[src/rtl/mem_stage_ctrl.sv]
// mem_stage_ctrl: MEM-stage data-memory handshake FSM that stalls the pipeline during an access
// and bubbles MEM/WB until the access completes, with a sticky timeout error.
module mem_stage_ctrl #(
    parameter int TIMEOUT_CYCLES = 64,
    parameter int CNT_W          = 16
) (
    input  logic             clk,
    input  logic             rst,
    input  logic             exmem_memread,
    input  logic             exmem_memwrite,
    input  logic [31:0]      exmem_addr,
    input  logic [31:0]      exmem_wdata,
    output logic             mem_req,
    output logic             mem_we,
    output logic [31:0]      mem_addr,
    output logic [31:0]      mem_wdata,
    input  logic             mem_ready,
    input  logic [31:0]      mem_rdata,
    output logic             stall_o,
    output logic             memwb_bubble_o,
    output logic [31:0]      rdata_o,
    output logic             err_o,
    output logic [CNT_W-1:0] stall_cnt_o
);
    typedef enum logic [1:0] {IDLE, REQ, DONE, ERR} state_t;
    localparam int WW = $clog2(TIMEOUT_CYCLES + 1);
    localparam logic [WW:0] TO = TIMEOUT_CYCLES[WW:0];
    state_t state, state_nxt;
    logic [WW-1:0] wait_cnt;
    logic [WW:0] wait_inc;
    logic access, timeout;
    assign access   = exmem_memread | exmem_memwrite;
    assign wait_inc = {1'b0, wait_cnt} + 1'b1;
    // the REQ cycle that would push the count to TIMEOUT_CYCLES is the last one allowed
    assign timeout  = wait_inc >= TO;
    always_comb begin
        state_nxt      = state;
        stall_o        = 1'b0;
        memwb_bubble_o = 1'b0;
        case (state)
            IDLE: begin
                stall_o        = access;
                memwb_bubble_o = access;
                state_nxt      = access ? REQ : IDLE;
            end
            REQ: begin
                stall_o        = 1'b1;
                memwb_bubble_o = 1'b1;
                state_nxt      = mem_ready ? DONE : (timeout ? ERR : REQ);
            end
            DONE: state_nxt = IDLE;
            ERR: begin
                stall_o        = 1'b1;
                memwb_bubble_o = 1'b1;
            end
        endcase
    end
    always_ff @(posedge clk or negedge rst) begin
        if (!rst) begin
            state       <= IDLE;
            mem_req     <= 1'b0;
            mem_we      <= 1'b0;
            mem_addr    <= '0;
            mem_wdata   <= '0;
            rdata_o     <= '0;
            err_o       <= 1'b0;
            stall_cnt_o <= '0;
            wait_cnt    <= '0;
        end else begin
            state <= state_nxt;
            if (stall_o && stall_cnt_o != '1)
                stall_cnt_o <= stall_cnt_o + 1'b1;
            if (state == IDLE && access) begin
                mem_req   <= 1'b1;
                mem_we    <= exmem_memwrite;
                mem_addr  <= exmem_addr;
                mem_wdata <= exmem_wdata;
                wait_cnt  <= '0;
            end
            if (state == REQ) begin
                if (mem_ready) begin
                    mem_req <= 1'b0;
                    if (!mem_we)
                        rdata_o <= mem_rdata;
                end else if (timeout) begin
                    mem_req <= 1'b0;
                    err_o   <= 1'b1;
                end else begin
                    wait_cnt <= wait_inc[WW-1:0];
                end
            end
        end
    end
endmodule

[config.mk]
export PLATFORM = asap7
export DESIGN_NAME = mem_stage_ctrl
export DESIGN_NICKNAME = d
export VERILOG_FILES = /design/src/rtl/mem_stage_ctrl.sv
export SDC_FILE = /design/constraint.sdc
export NUM_CORES = 1
export LEC_CHECK = 0
export BUFFER_PORTS_ARGS = -buffer_cell BUFx2_ASAP7_75t_R
export CAP_MARGIN = 20
export CORE_ASPECT_RATIO = 0.75
export CORE_MARGIN = 3
export CORE_UTILIZATION = 55
export CORNER = BC
export DETAILED_ROUTE_END_ITERATION = 10
export GPL_TIMING_DRIVEN = 1
export PLACE_DENSITY = 0.87
export SLEW_MARGIN = 20
export SYNTH_ARGS = -nofsm -noshare
export SYNTH_HDL_FRONTEND = slang
export SYNTH_SLANG_ARGS = --single-unit
[constraint.sdc]
# times in ps, capacitances in fF
create_clock -name clk -period 440 [get_ports clk]
set_clock_uncertainty 10 [all_clocks]
set_input_delay 88 -clock clk [delete_from_list [all_inputs] [get_ports clk]]
set_output_delay 88 -clock clk [all_outputs]
set_load 2 [all_outputs]
==> reports/results.tsv, run 1 <==
metric	value	unit
# nets final	987	
Worst Path Class, Setup	reg -> out	
outcome	completed	
final-report hold violation count	0	
via count	6101	
count of cell types in the netlist	24	
CTS root buf	BUFx4	
ant diodes	0	
design area	107.3	sq um
routability cong.	0.5478	
Max Slew Vio Count	0	
Worst-path clk slew	10	ps
Tmin final	302.3	ps
number of synthesized register bits	124	
WL/cell	2.269	microns
register area	47.01	sq um
pin count of the biggest net entering global routing	70	
slowest cell delay on critical path	57	ps
Remaining DRCs	0	
area of the core	138.6	sq um
IR drop worst, VDD	2.676	mV
Crit path arrival time	204	ps
share of cells above drive strength 1	38.04	%
CTS H-tree lvls	4	
DRT antenna net count	0	
post-cts hold buffer count	0	
buffers added on ports	217	
Die Height	16.43	microns
Leak	61.15	nW
Max Fanout on Critical Path	6	
CTS Buf Count	17	
post-synthesis average cell area	0.1461	sq um
drt total wl	2208	microns
# fillers	641	
Yosys warning total	1	
first-pass GRT wire length	3250	microns
Max Fclk	3308	MHz
Hold/Removal Path Class	in -> reg	
worst hold margin	28.38	ps
synthesized netlist cell count	546	
CP Data Required Time	342	ps
DPL Wire Length	1775	microns
number of I/O pins	218	
post-DR vias/cell	6.270	
row cnt	37	
Post-CTS Setup Repair Bufs	0	
Skew-Pair Late Insertion Delay	62	ps
GR Util All Layers	8.114	%
Area growth syn-to-layout	34.57	%
max_cap viols	0	
final core utilization	77.41	%
area occupied by multi-input gates	25.63	sq um
Initial Util	57.52	%
Mapped Area	79.75	sq um
CP endpoint kind	output port	
CTS sink cnt	124	
TritonRoute pass-1 iters	4	
TNS Setup	0	ps
Die X	19.90	microns
share of the yosys chip area belonging to registers	58.94	%
RSZ-0062 raised after global routing	no	
Startpoint Class	flop	
vias in the first global route	5817	
CP Cell Sequence	OAI21x1, AND2x2, INVx1, BUFx2	
Max stage delay cell, worst path	DFFASRHQNx1	
Iter 0 DRT Violations	164	
Worst-Margin Slew	174.8	ps
period utilization	68.70	%
Post-DP Area	101.9	sq um
clock tree buffer depth	2	
Final setup viols	0	
post-cts resize count	0	
die area	327.0	sq um
total power	0.8154	mW
slew margin rel.	45.36	%
CTS tree	built	
pwr/cell area	7598	mW/mm^2
gr ovfl total	0	
-- cells in the final DEF, fill, tap and decap left out --
cell type and count:
OR5x1 2, OA21x2 7, OR3x1 11, OAI21x1 7, BUFx6f 2, NOR2x1 40, XNOR2x2 6, OR2x2 2
INVx1 122, BUFx2 220, BUFx12 3, AND3x1 5, OR4x1 6, BUFx10 16, NAND2x1 5, DFFASRHQNx1 124
AND4x1 3, AOI21x1 1, OA211x2 2, OR3x2 2, BUFx3 3, TIEHIx1 124, BUFx8 5, AO21x1 102
XNOR2x1 3, AND2x2 69, INVx4 1, NOR3x1 1, AND3x2 1, INVx3 2, AOI211x1 1, BUFx4 1
-- critical path, delay by kind of cell, from the launching register on --
| family | cells | cell delay, ps |
|---|---|---|
| AND/OR/NAND/NOR | 1 | 28 |
| flip-flops | 1 | 57 |
| AO/OA/AOI/OAI | 1 | 26 |
| buffers and inverters | 2 | 30 |
-- kinds of logic (layout without fill, tap and decap cells) --
kind of cell	count (synthesis)	count (layout)	share of synthesized area (%)
flip-flops	124	124	58.94
XOR/XNOR	9	9	1.865
buffers and inverters	145	375	8.885
other	1	124	0.05484
AND/OR/NAND/NOR	147	147	16.49
AO/OA/AOI/OAI	120	120	13.77
-- report_power, final --
part,switching [mW],internal (mW),total [mW]
clock,0.170,0.326,0.496
sequential,0,0.280,0.280
combinational,0.0238,0.0158,0.0396
-- area by class of cell --
class,instances,share of cell area (%)
clock buffers,29,4.877
clock inverters,3,0.2174
inverters,122,4.972
multi-input cells,276,23.88
flip-flops and latches,124,43.80
well taps,74,2.011
tie cells,124,5.054
repair buffers,221,15.19
-- routing by layer --
metal	vias to the layer above	wire length [microns]	track usage (%)
M7	-	0	0
M6	0	0	0
M5	0	284	6.125
M4	155	358	5.445
M3	535	952	14.69
M2	3191	613	14.28
M1	2220	-	-
-- synthesized netlist by cell type --
master       number  area [sq um]
AND2x2           69         6.036
AND3x1            6        0.5249
AND4x1            3        0.3062
AO21x1          102         8.923
AOI211x1          1        0.1750
AOI21x1           1        0.1166
BUFx2            22         1.604
BUFx6f            1        0.1458
DFFASRHQNx1     124         47.01
INVx1           122         5.336
NAND2x1           5        0.4374
NOR2x1           40         3.499
NOR3x1            1        0.1604
OA211x2           2        0.2333
OA21x2            7        0.7144
OAI21x1           7        0.8165
OR2x2             2        0.1750
OR3x1            11        0.9623
OR3x2             2        0.2041
OR4x1             6        0.6124
OR5x1             2        0.2333
TIEHIx1           1       0.04374
XNOR2x1           3        0.5249
XNOR2x2           6        0.9623
-- flip-flops by register name, summed over array words and instances (netlist names) --
name / flops
mem_we: 1
state: 2
rdata_o: 32
mem_req: 1
mem_wdata: 32
mem_addr: 32
wait_cnt: 7
err_o: 1
stall_cnt_o: 16
-- metrics by stage --
step | setup WS, ps | instances
finish | 137.7 | 973
floorplan | 180.7 | 669
global placement | 164.6 | 941
CTS | 137.5 | 973
detailed placement | 162.9 | 941
global route | 127.4 | 973
-- path summary, 6_finish.rpt --
| kind | from | to | slack, ps | depth (start not counted) |
|---|---|---|---|---|
| worst max-delay path | state[1] | memwb_bubble_o | 138 | 4 |
| worst min-delay path | mem_ready | state[0] | 28 | 2 |
| worst max register to register | state[0] | rdata_o[21] | 180 | 6 |
| worst min register to register | stall_cnt_o[15] | stall_cnt_o[15] | 31 | 1 |
| max in group asynchronous | rst | mem_addr[1] | 266 | 2 |
| min in group asynchronous | rst | mem_wdata[14] | 30 | 1 |
Note: power is estimated with default switching activity, not from simulation.
==> run 2: changes to the inputs <==
Settings changed: CORE_UTILIZATION 55 to 51, PLACE_DENSITY 0.87 to 0.81.
Clock period 440 ps to 300 ps, I/O delays scaled along.
==> reports/results.tsv, run 2 (synthesized netlist as in run 1, its figures left out) <==
metric	value	unit
share of cells above drive strength 1	39.85	%
vias in the first global route	5749	
IR drop worst, VDD	6.068	mV
DPL Wire Length	1776	microns
RSZ-0062 raised after global routing	no	
ant diodes	0	
buffers added on ports	217	
delay-heaviest family, CP	flip-flops	
CTS Buf Count	17	
Iter 0 DRT Violations	187	
CTS root buf	BUFx4	
post-DR vias/cell	6.153	
pin count of the biggest net entering global routing	55	
CP Cell Sequence	OAI21x1, AND2x2, INVx1, BUFx2	
worst slack, placed	57.91	ps
gr ovfl total	0	
WL/cell	2.215	microns
routed wl M3	910	microns
period utilization	91.40	%
failing checks	negative hold slack	
Remaining DRCs	0	
Post-CTS Setup Repair Bufs	0	
CP Data Required Time	230	ps
CP endpoint kind	output port	
CTS sink cnt	124	
drt total wl	2224	microns
pwr/cell area	10740	mW/mm^2
row cnt	39	
reg2reg setup slack	55	ps
routability cong.	0.5520	
worst hold margin	-7.545	ps
Worst-Margin Slew	167.9	ps
# fillers	744	
Max Fanout on Critical Path	6	
max_cap viols	0	
slowest cell delay on critical path	57	ps
M4 wire length	359	microns
Die Height	16.83	microns
Final setup viols	0	
final-report hold violation count	6	
commonest non-fill, non-tap cells in the layout	238 x BUFx2, 124 x DFFASRHQNx1, 124 x TIEHIx1	
M2 WL	683	microns
Tmin final	274.2	ps
Worst-path clk slew	11	ps
die area	344.0	sq um
Max Slew Vio Count	0	
TNS Setup	0	ps
Max Fclk	3647	MHz
Crit path buffers/inverters	2	
number of I/O pins	218	
Die X	20.44	microns
critical path capture point	stall_o	
worst reg2reg path endpoint	stall_cnt_o[10]	
R2R cell count	5	
GR Util All Layers	7.612	%
area of the core	151.3	sq um
final worst slack	25.79	ps
CTS tree	built	
Skew-Pair Late Insertion Delay	61	ps
first-pass GRT wire length	3252	microns
worst reg2reg startpoint	stall_cnt_o[4]	
design area	109.4	sq um
clock tree buffer depth	2	
via count	6178	
register area	47.01	sq um
Crit path arrival time	204	ps
Startpoint Class	flop	
Top Registers	mem_addr x32, mem_wdata x32, rdata_o x32	
Initial Util	52.73	%
Leak	62.65	nW
# nets final	1014	
Worst Path Class, Setup	reg -> out	
Area growth syn-to-layout	37.11	%
Worst Setup SP	state[1]	
Hold/Removal Path Class	in -> async	
CTS H-tree lvls	4	
Max stage delay cell, worst path	DFFASRHQNx1	
slew margin rel.	47.52	%
area occupied by multi-input gates	25.63	sq um
leading cell type in the layout, fill and taps excluded	BUFx2	
DRT antenna net count	0	
Post-DP Area	102.5	sq um
outcome	finished, violations left	
TritonRoute pass-1 iters	4	
WP depth	4	
==> run 2: cell types whose count changed in the layout (fill, tap and decap cells not counted) <==
| cell | change |
|---|---|
| BUFx2 | +18 |
| INVx5 | +5 |
| BUFx8 | -4 |
| BUFx3 | +3 |
| BUFx6f | +2 |
| INVx3 | +2 |
| INVx4 | +1 |
==> run 2: through the flow <==
stage                     std cells  hold slack, ps  utilization [%]  power (mW)
after floorplan                 669           27.80                -      0.4340
after global placement          950           29.29            67.78      0.4766
after detailed placement        950           30.34            67.78      0.4773
after CTS                       983          0.1195            71.28       1.171
after global routing           1004         -0.5272            72.30       1.203
final                          1004          -7.545            72.30       1.175
==> run 2: timing repair <==
item | CTS | global route
hold endpoints to repair | 1 | 21
hold buffers | 1 | 21
resized for setup | 0 | 0
==> run 2: routing by layer <==
layer  up-vias  GRT usage [%]  part of all wire [%]
M7           -              0                     0
M6           0              0                     0
M5           2          5.814                    12
M4         152          4.984                    16
M3         504          12.74                    41
M2        3246          14.67                    31
M1        2274              -                     -
==> run 2: final cells by class <==
class	count	share of cell area [%]
multi-input combinational	276	23.44
clock inverter	11	0.8933
timing repair buffer	248	16.88
tap	78	2.080
clock buffer	21	3.880
tie	124	4.960
sequential	124	42.99
inverter	122	4.880
==> run 2: worst min-delay path by stage <==
stage | from | to | slack (ps) | cells after the start
final | rst | mem_wdata[15] | -8 | 1
after global routing | rst | mem_wdata[15] | -0.5 | 1
after CTS | mem_rdata[16] | rdata_o[16] | 0.1 | 2
after detailed placement | stall_cnt_o[15] | stall_cnt_o[15] | 30 | 1
after global placement | stall_cnt_o[15] | stall_cnt_o[15] | 29 | 1
after floorplan | stall_cnt_o[15] | stall_cnt_o[15] | 28 | 1
==> run 2: power by group <==
| group | switching, mW | internal, mW | total, mW |
|---|---|---|---|
| Combinational | 0.0369 | 0.0286 | 0.0655 |
| Clock | 0.281 | 0.418 | 0.699 |
| Sequential | 0 | 0.410 | 0.410 |
| Total | 0.318 | 0.857 | 1.17 |
==> run 3: changes to the inputs <==
Settings changed: ABC_AREA set to 1, CAP_MARGIN 20 to not set, CORE_UTILIZATION 51 to 52, PLACE_DENSITY 0.81 to 0.82.
==> reports/results.tsv, run 3 <==
metric	value	unit
register area	47.01	sq um
WL/cell	2.170	microns
design area	115.9	sq um
CTS sink cnt	124	
CP endpoint kind	flop	
commonest cells in the synthesized netlist	124 x DFFASRHQNx1, 116 x INVx1, 99 x AO21x1	
final-report hold violation count	0	
# fillers	828	
Final setup viols	0	
DPL Wire Length	1819	microns
Max Slew Vio Count	0	
Iter 0 DRT Violations	234	
# nets final	1083	
vias in the first global route	6057	
Die X	20.82	microns
CTS root buf	BUFx4	
fraction of registers with async set/reset	100.0	%
CTS tree	built	
RSZ-0062 raised after global routing	no	
R2R cell count	6	
Worst Setup SP	state[1]	
post-synthesis average cell area	0.1442	sq um
count of cell types in the netlist	27	
Post-CTS Setup Repair Bufs	0	
most frequent CP cell	NAND2x1	
Remaining DRCs	0	
worst slack, placed	46.77	ps
CP Data Required Time	336	ps
TritonRoute pass-1 iters	4	
commonest non-fill, non-tap cells in the layout	268 x BUFx2, 124 x DFFASRHQNx1, 124 x TIEHIx1	
slew margin rel.	22.30	%
Mapped Area	85.64	sq um
final worst slack	25.65	ps
Top Registers	mem_addr x32, mem_wdata x32, rdata_o x32	
Worst-path clk slew	11	ps
gr ovfl total	0	
Post-Layout Cell Count	1074	
area of the core	159.2	sq um
Post-DP Area	107.6	sq um
routability cong.	0.5378	
max_cap viols	0	
period utilization	91.45	%
ant diodes	0	
Crit path arrival time	310	ps
Max stage delay cell, worst path	DFFASRHQNx1	
worst reg2reg startpoint	state[1]	
Tmin final	274.3	ps
Initial Util	53.79	%
CP Cell Sequence	NAND2x1, NOR2x2, BUFx6f, INVx1, NAND2x1, AOI21x1	
Max Fanout on Critical Path	137	
CTS Buf Count	17	
post-DR vias/cell	6.079	
share of cells above drive strength 1	34.91	%
reg2reg setup slack	26	ps
buffers added on ports	217	
Hold/Removal Path Class	in -> reg	
CTS H-tree lvls	4	
share of the yosys chip area belonging to registers	54.89	%
number of synthesized register bits	124	
top cell type's share of synthesized area	54.89	%
Skew-Pair Late Insertion Delay	61	ps
synthesized netlist cell count	594	
IR drop worst, VDD	12.91	mV
area occupied by multi-input gates	30.66	sq um
DRT antenna net count	0	
die area	356.3	sq um
post-cts hold buffer count	20	
dpl cells	992	
clock tree buffer depth	2	
Max Fclk	3645	MHz
pwr/cell area	28890	mW/mm^2
critical path capture point	wait_cnt[2]	
Leak	52.82	nW
Die Height	17.11	microns
synth top area cells	DFFASRHQNx1 55%, AO21x1 10%, NOR2x1 9.3%	
Startpoint Class	flop	
worst reg2reg path endpoint	wait_cnt[2]	
number of I/O pins	218	
slowest cell delay on critical path	55	ps
Yosys warning total	1	
row cnt	40	
Synth area leader	DFFASRHQNx1	
GR Util All Layers	7.694	%
via count	6529	
pin count of the biggest net entering global routing	138	
Area growth syn-to-layout	35.34	%
Top FF cell, synth	DFFASRHQNx1	
drt total wl	2331	microns
TNS Setup	0	ps
first-pass GRT wire length	3435	microns
total power	3.348	mW
outcome	completed	
Worst Path Class, Setup	reg -> reg	
leading cell type in the layout, fill and taps excluded	BUFx2	
most common cell in the netlist	DFFASRHQNx1	
Worst-Margin Slew	248.7	ps
post-cts resize count	0	
## run 3: report_power, final
part / internal [mW] / switching [mW]
Sequential: 0.978 / 0.195
Combinational: 0.709 / 0.841
Clock: 0.345 / 0.280
## run 3: worst min-delay path by stage
stage,start,to,cells after the start
floorplan,wait_cnt[5],wait_cnt[5],1
global placement,wait_cnt[5],wait_cnt[5],1
detailed placement,wait_cnt[5],wait_cnt[5],1
CTS,exmem_addr[12],mem_addr[12],2
global route,exmem_wdata[16],mem_wdata[16],2
finish,exmem_wdata[27],mem_wdata[27],2
## run 3: critical path: cells and delay by family (launching register included)
family,cells,cell delay (ps)
flip-flops,1,55
buffers and inverters,2,70
AO/OA/AOI/OAI,1,10
AND/OR/NAND/NOR,3,48
## run 3: per-layer routing
metal	track usage (%)	wire (microns)
M7	0	0
M2	15.27	742
M3	12.67	957
M5	5.679	258
M6	0	0
M4	4.977	373
## run 3: layout make-up
| cell class | count | share of cell area (%) |
|---|---|---|
| well taps | 80 | 2.013 |
| repair buffers | 276 | 17.62 |
| clock buffers | 18 | 2.969 |
| inverters | 122 | 4.717 |
| clock inverters | 13 | 0.9937 |
| multi-input cells | 317 | 26.45 |
| flip-flops and latches | 124 | 40.55 |
| tie cells | 124 | 4.679 |
## run 3: logic make-up (layout without fill, tap and decap cells)
family,after synthesis,count (layout),share of synthesized area (%)
xor+xnor,14,14,2.622
flops,124,124,54.89
other cells,1,124,0.05107
simple gates,180,180,19.77
compound gates,123,123,13.42
buf+inv,152,429,9.261
## run 3: metrics by stage
stage               util (%)  hold slack (ps)
finish                 72.80            2.102
detailed placement     67.58            30.92
global placement       67.58            30.63
global route           72.80          -0.1040
CTS                    71.38          0.04403
floorplan                  -            29.28
